==> src/rtl/l2_line_responder_if.sv <==
// l2_line_responder_if
//   Bundles the two request/response channels of the L2 line responder.
//   Upstream (L2 cache side):
//     l2cache_address  16-bit line address, bits [3:0] ignored
//     l2cache_wdata    128-bit write line
//     l2cache_rdata    128-bit read line, valid while l2_resp is high
//     l2_read/l2_write request strobes, held until l2_resp
//     l2_resp          one-cycle completion pulse
//   Downstream (physical memory side):
//     pmem_address/pmem_wdata/pmem_read/pmem_write  held until pmem_resp
//     pmem_rdata/pmem_resp                          memory answer
//   Modports: slave = the responder, master = the agent that drives the
//   L2 requests and plays physical memory.
interface l2_line_responder_if;
  logic [15:0]  l2cache_address;
  logic [127:0] l2cache_wdata;
  logic [127:0] l2cache_rdata;
  logic         l2_read;
  logic         l2_write;
  logic         l2_resp;
  logic [15:0]  pmem_address;
  logic [127:0] pmem_wdata;
  logic [127:0] pmem_rdata;
  logic         pmem_read;
  logic         pmem_write;
  logic         pmem_resp;

  modport slave (
    input  l2cache_address, l2cache_wdata, l2_read, l2_write,
    input  pmem_rdata, pmem_resp,
    output l2cache_rdata, l2_resp,
    output pmem_address, pmem_wdata, pmem_read, pmem_write
  );

  modport master (
    output l2cache_address, l2cache_wdata, l2_read, l2_write,
    output pmem_rdata, pmem_resp,
    input  l2cache_rdata, l2_resp,
    input  pmem_address, pmem_wdata, pmem_read, pmem_write
  );
endinterface

==> src/rtl/l2_line_responder.sv <==
// l2_line_responder
//   Services L2 line reads/writes through a one-entry write buffer that is
//   drained to physical memory whenever the upstream side is quiet.
//   Ports:
//     clk    sole clock, rising edge
//     rst_n  asynchronous active-low reset; discards any undrained line
//     bus    l2_line_responder_if.slave (L2 request side + pmem side)
//   Configuration:
//     L2_WB_FORWARD_EN  when defined, a read that hits the buffered line is
//                       answered straight from the buffer; otherwise the
//                       buffer is drained first and the line fetched again.
module l2_line_responder (
  input  logic                      clk,
  input  logic                      rst_n,
  l2_line_responder_if.slave        bus
);

  typedef enum logic [2:0] {
    IDLE,
    WRITE_ACK,
    READ_MEM,
    READ_ACK,
    DRAIN
  } state_t;

  state_t       r_state;
  state_t       w_next;

  logic         r_valid;
  logic [11:0]  r_tag;
  logic [127:0] r_data;
  logic [127:0] r_rdata;

  logic [11:0]  w_req_tag;
  logic         w_tag_match;
  logic         w_load_buf;
  logic         w_fwd;

  assign w_req_tag   = bus.l2cache_address[15:4];
  assign w_tag_match = (r_tag == w_req_tag);

  // Writes take precedence over reads; any pending request takes precedence
  // over an opportunistic drain. Once DRAIN or READ_MEM is entered it runs
  // to pmem_resp, so requests arriving meanwhile wait in IDLE.
  always_comb begin
    w_next     = r_state;
    w_load_buf = 1'b0;
    w_fwd      = 1'b0;
    case (r_state)
      IDLE: begin
        if (bus.l2_write) begin
          if (!r_valid || w_tag_match) begin
            w_load_buf = 1'b1;
            w_next     = WRITE_ACK;
          end else begin
            w_next = DRAIN;
          end
        end else if (bus.l2_read) begin
          if (r_valid && w_tag_match) begin
`ifdef L2_WB_FORWARD_EN
            w_fwd  = 1'b1;
            w_next = READ_ACK;
`else
            w_next = DRAIN;
`endif
          end else begin
            w_next = READ_MEM;
          end
        end else if (r_valid) begin
          w_next = DRAIN;
        end
      end
      WRITE_ACK: w_next = IDLE;
      READ_ACK:  w_next = IDLE;
      READ_MEM:  if (bus.pmem_resp) w_next = READ_ACK;
      DRAIN:     if (bus.pmem_resp) w_next = IDLE;
      default:   w_next = IDLE;
    endcase
  end

  // State register plus buffer/read-data updates. pmem_resp is only acted
  // on in READ_MEM and DRAIN, so a stray response elsewhere is harmless.
  always_ff @(posedge clk or negedge rst_n) begin
    if (!rst_n) begin
      r_state <= IDLE;
      r_valid <= 1'b0;
      r_tag   <= '0;
      r_data  <= '0;
      r_rdata <= '0;
    end else begin
      r_state <= w_next;
      if (w_load_buf) begin
        r_valid <= 1'b1;
        r_tag   <= w_req_tag;
        r_data  <= bus.l2cache_wdata;
      end
      if (r_state == DRAIN && bus.pmem_resp) begin
        r_valid <= 1'b0;
      end
      if (r_state == READ_MEM && bus.pmem_resp) begin
        r_rdata <= bus.pmem_rdata;
      end
      if (w_fwd) begin
        r_rdata <= r_data;
      end
    end
  end

  // Outputs decode directly from state so that an asynchronous reset drops
  // every strobe and bus at once. The read address is taken live from the
  // request, which the requester holds stable until l2_resp.
  always_comb begin
    bus.l2_resp       = (r_state == WRITE_ACK) || (r_state == READ_ACK);
    bus.l2cache_rdata = r_rdata;
    bus.pmem_read     = (r_state == READ_MEM);
    bus.pmem_write    = (r_state == DRAIN);
    bus.pmem_address  = 16'h0000;
    bus.pmem_wdata    = '0;
    if (r_state == READ_MEM) begin
      bus.pmem_address = {w_req_tag, 4'h0};
    end else if (r_state == DRAIN) begin
      bus.pmem_address = {r_tag, 4'h0};
      bus.pmem_wdata   = r_data;
    end
  end

endmodule

==> src/flat_wrapper.sv <==
// flat-port wrapper written by rule: the top's interface ports become plain ports
module l2_line_responder_flat 
  (clk, rst_n, bus_l2cache_address, bus_l2cache_wdata, bus_l2_read, bus_l2_write, bus_pmem_rdata, bus_pmem_resp, bus_l2cache_rdata, bus_l2_resp, bus_pmem_address, bus_pmem_wdata, bus_pmem_read, bus_pmem_write);
  l2_line_responder_if bus_i ();
  input  logic clk;
  input  logic rst_n;
  input wire logic [$bits(bus_i.l2cache_address)-1:0] bus_l2cache_address;
  input wire logic [$bits(bus_i.l2cache_wdata)-1:0] bus_l2cache_wdata;
  input wire logic [$bits(bus_i.l2_read)-1:0] bus_l2_read;
  input wire logic [$bits(bus_i.l2_write)-1:0] bus_l2_write;
  input wire logic [$bits(bus_i.pmem_rdata)-1:0] bus_pmem_rdata;
  input wire logic [$bits(bus_i.pmem_resp)-1:0] bus_pmem_resp;
  output wire logic [$bits(bus_i.l2cache_rdata)-1:0] bus_l2cache_rdata;
  output wire logic [$bits(bus_i.l2_resp)-1:0] bus_l2_resp;
  output wire logic [$bits(bus_i.pmem_address)-1:0] bus_pmem_address;
  output wire logic [$bits(bus_i.pmem_wdata)-1:0] bus_pmem_wdata;
  output wire logic [$bits(bus_i.pmem_read)-1:0] bus_pmem_read;
  output wire logic [$bits(bus_i.pmem_write)-1:0] bus_pmem_write;
  assign bus_i.l2cache_address = bus_l2cache_address;
  assign bus_i.l2cache_wdata = bus_l2cache_wdata;
  assign bus_i.l2_read = bus_l2_read;
  assign bus_i.l2_write = bus_l2_write;
  assign bus_i.pmem_rdata = bus_pmem_rdata;
  assign bus_i.pmem_resp = bus_pmem_resp;
  assign bus_l2cache_rdata = bus_i.l2cache_rdata;
  assign bus_l2_resp = bus_i.l2_resp;
  assign bus_pmem_address = bus_i.pmem_address;
  assign bus_pmem_wdata = bus_i.pmem_wdata;
  assign bus_pmem_read = bus_i.pmem_read;
  assign bus_pmem_write = bus_i.pmem_write;
  l2_line_responder u_core (.clk(clk), .rst_n(rst_n), .bus(bus_i));
endmodule
==> config.mk <==
export PLATFORM = asap7
export DESIGN_NAME = l2_line_responder_flat
export DESIGN_NICKNAME = d
export VERILOG_FILES = /design/src/rtl/l2_line_responder_if.sv /design/src/rtl/l2_line_responder.sv /design/src/flat_wrapper.sv
export SDC_FILE = /design/constraint.sdc
export NUM_CORES = 1
export LEC_CHECK = 0
export ABC_AREA = 0
export BUFFER_PORTS_ARGS = -buffer_cell BUFx2_ASAP7_75t_R
export CAP_MARGIN = 20
export CORE_MARGIN = 2.5
export CORE_UTILIZATION = 52
export CORNER = BC
export CTS_BUF_LIST = BUFx8_ASAP7_75t_R
export CTS_CLUSTER_SIZE = 40
export DETAILED_ROUTE_END_ITERATION = 10
export GPL_TIMING_DRIVEN = 0
export PLACE_DENSITY_LB_ADDON = 0.05
export SLEW_MARGIN = 20
export SYNTH_ARGS = -nofsm -noshare
export SYNTH_HDL_FRONTEND = slang
export SYNTH_SLANG_ARGS = --single-unit
==> constraint.sdc <==
# times in ps, capacitances in fF
create_clock -name clk -period 240 [get_ports clk]
set_input_delay 12 -clock clk [delete_from_list [all_inputs] [get_ports clk]]
set_output_delay 12 -clock clk [all_outputs]
set_load 3 [all_outputs]
==> impl_metrics.json, run 1 <==
{
  "synth_cells": 1358,
  "start_util_pct": 53.3,
  "grt_max_degree": 104,
  "ys.flop_type": "DFFASRHQNx1",
  "synth_common_cells": "INVx1, DFFASRHQNx1, AO21x1",
  "setup_tns_ps": -16.4,
  "vdd_ir_drop_max_mv": 9.56,
  "htree_num_levels": 1,
  "portBuffers": 543,
  "syn_avg_cell_area_sq_um": 0.139,
  "fill_cells": 997,
  "failed_checks": "hold timing, setup timing",
  "syn_to_final_growth_pct": 71.3,
  "clk_pin_slew_worst_paths_ps": 13,
  "synth_compound_area_share_pct": 14.5,
  "synth.largest_area_cell": "DFFASRHQNx1",
  "fin_area_sq_um": 323,
  "die_y_microns": 24.0,
  "overflow": 0,
  "grt_pass1_wl_microns": 10700,
  "numCtsBuffers": 30,
  "leakagePower_nw": 165,
  "timing.hold.ws_ps": -0.0653,
  "m2_length_microns": 2270,
  "insertion_delay_ps": 66,
  "routed-wl-m4_microns": 1960,
  "firstDrtPassIters": 4,
  "fin_skew_ps": 5.07,
  "pre_cts_ws_ps": 22.5,
  "fmax_mhz": 4100,
  "setup-violations-final": 19,
  "fin_ws_ps": -3.83,
  "synth-xor-area-share_pct": 1.28,
  "synth-seq-cells": 272,
  "nets": 3450,
  "grt_usage_pct": 14.8,
  "avgViaCountPerCell": 6.86,
  "final.period_utilization_pct": 102,
  "slew_headroom_pct": 3.42,
  "drive_above_1_share_pct": 58.9,
  "hold_path.class": "input port to asynchronous set/reset pin",
  "r2r-end": "u_core.r_data[93]",
  "grt_pass1_vias": 17400,
  "drc": 0,
  "syn_area_sq_um": 189,
  "cp.required_ps": 289,
  "worstMarginPinSlew_ps": 309,
  "tritoncts": "done",
  "rsz0062_at_grt": "true",
  "netlist.area_leader.share_pct": 54.6,
  "hpwl_microns": 5120,
  "rows": 69,
  "layout_min_cycle_time_ps": 244,
  "routed_wirelength_microns": 9580,
  "routedWlPerCell_microns": 2.88,
  "core_sq_um": 354,
  "drv_cap": 0,
  "endpoint_kind": "flip-flop",
  "boundaryPins": 552,
  "run_status": "finished, violations left",
  "cp.arrival_ps": 293,
  "r2r_start": "u_core.r_tag[10]",
  "ant_nets": 0,
  "clockRootBuffer": "BUFx8",
  "place_congestion": 0.589,
  "cellPowerDensity_nw_per_um2": 32700,
  "reg2reg_depth": 8,
  "die_area_sq_um": 578,
  "hold_violations": 2,
  "reg2reg_setup_slack_ps": -4,
  "dpl_cell_area_sq_um": 245,
  "vias": 22800,
  "num_antenna_cells": 0,
  "synthArstFlopShare_pct": 100,
  "synth_fa_ha_area_share_pct": 0,
  "synth-seq-area-share_pct": 54.6,
  "synth.most_common_cell": "INVx1",
  "synthTopCellsByArea": "DFFASRHQNx1, AO21x1, AND3x1",
  "synth_comb_area_leader": "simple AND/OR/NAND/NOR gates",
  "fp.dieW_microns": 24.0,
  "start_kind": "flip-flop",
  "slew_viol_final": 0,
  "crit_type": "flip-flop to flip-flop",
  "wl_m3_microns": 4580,
  "clock-sinks": 272,
  "drt_iter0_drc": 667,
  "yosysUniqueCellTypes": 28,
  "yosysWarningCount": 1,
  "routed.top_layer": "M6",
  "p_total_w": 0.0106,
  "cts_buffer_depth": 3,
  "yosys.area_share.simple_pct": 19.3,
  "cp_max_fo": 10
}
[logic make-up (layout without fill, tap and decap cells)]
logic type,Yosys count,count (layout)
and+or+nand+nor,414,414
DFF,272,272
buffers and inverters,369,1928
other,2,276
xor gates and xnor gates,14,14
AOI/OAI and AO/OA,287,287
[how the worst max path moves through the flow]
| stage | cells past startpoint | endpoint | start | slack, ps |
|---|---|---|---|---|
| 2_1_floorplan | 7 | u_core.r_tag[10] | u_core.r_tag[4] | 41 |
| 3_3_place_gp | 1 | u_core.r_data[16] | rst_n | -131 |
| 3_5_place_dp | 7 | u_core.r_data[56] | u_core.r_tag[11] | 23 |
| 4_1_cts | 6 | bus_pmem_wdata[95] | u_core.r_state[1] | -2 |
| 5_1_grt | 8 | u_core.r_data[64] | u_core.r_tag[10] | -5 |
| 6_report | 8 | u_core.r_data[93] | u_core.r_tag[10] | -4 |
[critical path, cell delays in order, from the launching register on]
cell and delay, ps:
DFFASRHQNx1 52, XOR2x1 19, AND4x1 28, AO31x2 26, BUFx4f 24, BUFx2 27
AND3x1 21, BUFx2 14, AO21x2 11
[metal layers]
metal,global-route usage [%],up-vias
M7,0,-
M6,0,0
M5,5.79,16
M4,9.99,568
M3,30.2,3317
M2,27.0,11400
M1,-,7513
[report_power, final]
group / total (W) / internal, W / switching (W) / leakage [nW]
Combinational: 0.00586 / 0.00284 / 0.00302 / 129
Clock: 0.00130 / 0.000670 / 0.000627 / 5.59
Sequential: 0.00341 / 0.00286 / 0.000548 / 31.0
Total: 0.0106 / 0.00638 / 0.00419 / 165
[cells in the final DEF, fill, tap and decap left out, drive strengths merged]
| cell | n |
|---|---|
| AND2 | 132 |
| AND3 | 143 |
| AND4 | 3 |
| AO21 | 269 |
| AO22 | 12 |
| AO31 | 1 |
| AO33 | 1 |
| AOI21 | 1 |
| BUF | 1638 |
| DFFASRHQN | 272 |
| INV | 290 |
| NAND2 | 3 |
| NOR2 | 130 |
| OA21 | 1 |
| OAI21 | 1 |
| OAI22 | 1 |
| OR3 | 1 |
| OR4 | 1 |
| OR5 | 1 |
| TIEHI | 272 |
| TIELO | 4 |
| XNOR2 | 1 |
| XOR2 | 13 |
[per-stage QoR]
| stage | hold WS, ps | util, % | std cells |
|---|---|---|---|
| floorplan | -4.90 | - | 1632 |
| global placement | 27.0 | 69.0 | 2313 |
| detailed placement | 26.4 | 69.2 | 2315 |
| CTS | -35.0 | 81.1 | 2844 |
| global route | -2.83 | 91.3 | 3329 |
| finish | -0.0653 | 91.3 | 3329 |
[flip-flops by register name, indices dropped and copies added (netlist names)]
register                  cells
u_core.r_data               128
u_core.r_state                3
u_core.r_valid                1
u_core.r_tag                 12
u_core.bus.l2cache_rdata    128
[cell type report]
| class | count | area, sq um | area share (%) |
|---|---|---|---|
| buffer | 94 | 8.06 | 2.49 |
| clock buffer | 35 | 6.12 | 1.89 |
| tie | 276 | 12.1 | 3.73 |
| sequential | 272 | 103 | 31.9 |
| timing repair buffer | 1509 | 111 | 34.3 |
| multi-input combinational | 715 | 66.4 | 20.5 |
| tap | 138 | 4.02 | 1.24 |
| clock inverter | 15 | 0.671 | 0.207 |
| inverter | 275 | 12.0 | 3.72 |
[what timing repair did]
item,CTS,global route
hold buffers,475,485
gates cloned,0,0
endpoints found under the hold margin,374,247
pin swaps,1,1
setup buffers,4,0
setup endpoints to repair,140,131
Power figures use the tool's default switching activity.
==> inputs of run 2 (changes only) <==
clock period = 280 ps   (was 240 ps; I/O delays follow)
==> impl_metrics.json, run 2 (synthesized netlist as in run 1, its figures left out) <==
{
  "drive_above_1_share_pct": 58.4,
  "hpwl_microns": 5120,
  "routedWlPerCell_microns": 2.78,
  "grt_pass1_vias": 17200,
  "final.period_utilization_pct": 97.6,
  "place_congestion": 0.589,
  "vias": 22200,
  "final_common_cell": "BUFx2",
  "syn_to_final_growth_pct": 69.4,
  "overflow": 0,
  "m2_length_microns": 2220,
  "core_sq_um": 354,
  "die_area_sq_um": 578,
  "clock-sinks": 272,
  "layoutNonFillerInstCount": 3292,
  "worstMarginPinSlew_ps": 243,
  "grt_max_degree": 104,
  "avgViaCountPerCell": 6.73,
  "ant_nets": 0,
  "p_total_w": 0.00892,
  "grt_pass1_wl_microns": 10600,
  "cp.arrival_ps": 259,
  "cp.required_ps": 266,
  "grt_usage_pct": 14.7,
  "vdd_ir_drop_max_mv": 9.30,
  "hold_path.class": "input port to flip-flop",
  "fill_cells": 1059,
  "routed_wirelength_microns": 9150,
  "endpoint_kind": "primary output",
  "hold_violations": 1,
  "cts_buffer_depth": 3,
  "fin_ws_ps": 6.62,
  "insertion_delay_ps": 66,
  "pre_cts_ws_ps": 62.4,
  "die_y_microns": 24.0,
  "nets": 3413,
  "fmax_mhz": 3660,
  "cp_max_fo": 10,
  "tritoncts": "done",
  "clk_pin_slew_worst_paths_ps": 12,
  "boundaryPins": 552,
  "leakagePower_nw": 163,
  "start_util_pct": 53.3,
  "fin_area_sq_um": 320,
  "start_kind": "flip-flop",
  "layout_min_cycle_time_ps": 273,
  "crit_type": "flip-flop to primary output",
  "path_delay_family": "buffers and inverters",
  "rsz0062_at_grt": "false",
  "slew_viol_final": 0,
  "fin_skew_ps": 5.55,
  "rows": 69,
  "portBuffers": 543,
  "routed-wl-m4_microns": 1840,
  "dpl_cell_area_sq_um": 245,
  "fp.dieW_microns": 24.0,
  "firstDrtPassIters": 5,
  "setup-violations-final": 0,
  "slew_headroom_pct": 24.1,
  "num_antenna_cells": 0,
  "drc": 0,
  "final_util_pct": 90.3,
  "dp_cells": 2315,
  "path_common_cell": "BUFx2",
  "crit_chain": "NAND2x1 > NOR2x2 > BUFx2 > BUFx2 > AND2x2 > BUFx2",
  "htree_num_levels": 1,
  "seqCellArea_sq_um": 103,
  "numCtsBuffers": 30,
  "clockRootBuffer": "BUFx8",
  "drt_iter0_drc": 621,
  "wl_m3_microns": 4390,
  "drv_cap": 0,
  "timing.hold.ws_ps": -0.624,
  "crit_buf_inv": 3,
  "cpPeakStageDelay_ps": 51,
  "slowest_stage": "DFFASRHQNx1",
  "multi_input_area_sq_um": 66.3,
  "run_status": "finished, violations left",
  "cellPowerDensity_nw_per_um2": 27900,
  "failed_checks": "hold timing",
  "final_cell_mix": "BUFx2, INVx1, DFFASRHQNx1, TIEHIx1, AO21x1"
}
-- run 2: cell count changes in the layout (fill, tap and decap cells not counted), sizes merged --
cell / previous run / this run
BUF: 1638 / 1601
-- run 2: what timing repair did --
| action | in CTS | in global routing |
|---|---|---|
| endpoints found under the hold margin | 373 | 222 |
| pin swaps | 1 | 0 |
| setup buffers | 1 | 2 |
| cloned | 0 | 0 |
| hold buffers | 476 | 448 |
| endpoints found under the setup margin | 80 | 28 |
-- run 2: final timing paths --
check | cells past startpoint | startpoint | to | slack, ps
setup / recovery | 6 | u_core.r_state[1] | bus_pmem_wdata[51] | 7
hold / removal | 5 | bus_pmem_rdata[25] | u_core.bus.l2cache_rdata[25] | -0.6
setup reg to reg | 8 | u_core.r_tag[2] | u_core.r_data[55] | 37
hold reg to reg | 2 | u_core.r_data[8] | u_core.r_data[8] | 48
max in group asynchronous | 7 | rst_n | u_core.r_data[25] | 159
min in group asynchronous | 5 | rst_n | u_core.bus.l2cache_rdata[101] | 5
-- run 2: routing by layer --
metal	up-vias	part of all wire (%)	global-route usage, %
M1	7436	-	-
M2	11200	24	26.9
M3	2996	48	29.7
M4	534	20	9.99
M5	12	7.4	5.93
M6	6	0.011	0
M7	-	0.12	0
-- run 2: power by group --
part	total, W	internal, W	switching (W)
clock network	0.00111	0.000574	0.000533
registers	0.00292	0.00245	0.000463
logic	0.00490	0.00237	0.00252
total	0.00892	0.00540	0.00352
-- run 2: through the flow --
stage,setup TNS (ps),hold slack (ps)
floorplan,0,-2.90
global placement,-18091,29.0
detailed placement,0,28.4
CTS,0,-32.9
global route,0,-1.66
finish,0,-0.624
-- run 2: cell type report --
| class | instances | area share (%) |
|---|---|---|
| clock buffer | 35 | 1.92 |
| clock inverter | 15 | 0.210 |
| timing repair buffer | 1472 | 33.8 |
| multi-input combinational | 715 | 20.7 |
| tap | 138 | 1.26 |
| buffer | 94 | 2.27 |
| sequential | 272 | 32.3 |
| tie | 276 | 3.78 |
| inverter | 275 | 3.76 |
-- run 2: worst register-to-register path, stage by stage, from the launching register on --
cell	delay (ps)
DFFASRHQNx1	49
XOR2x1	19
AND4x1	30
AO31x2	27
BUFx4f	24
BUFx2	28
AND3x1	23
BUFx2	15
AO21x2	12
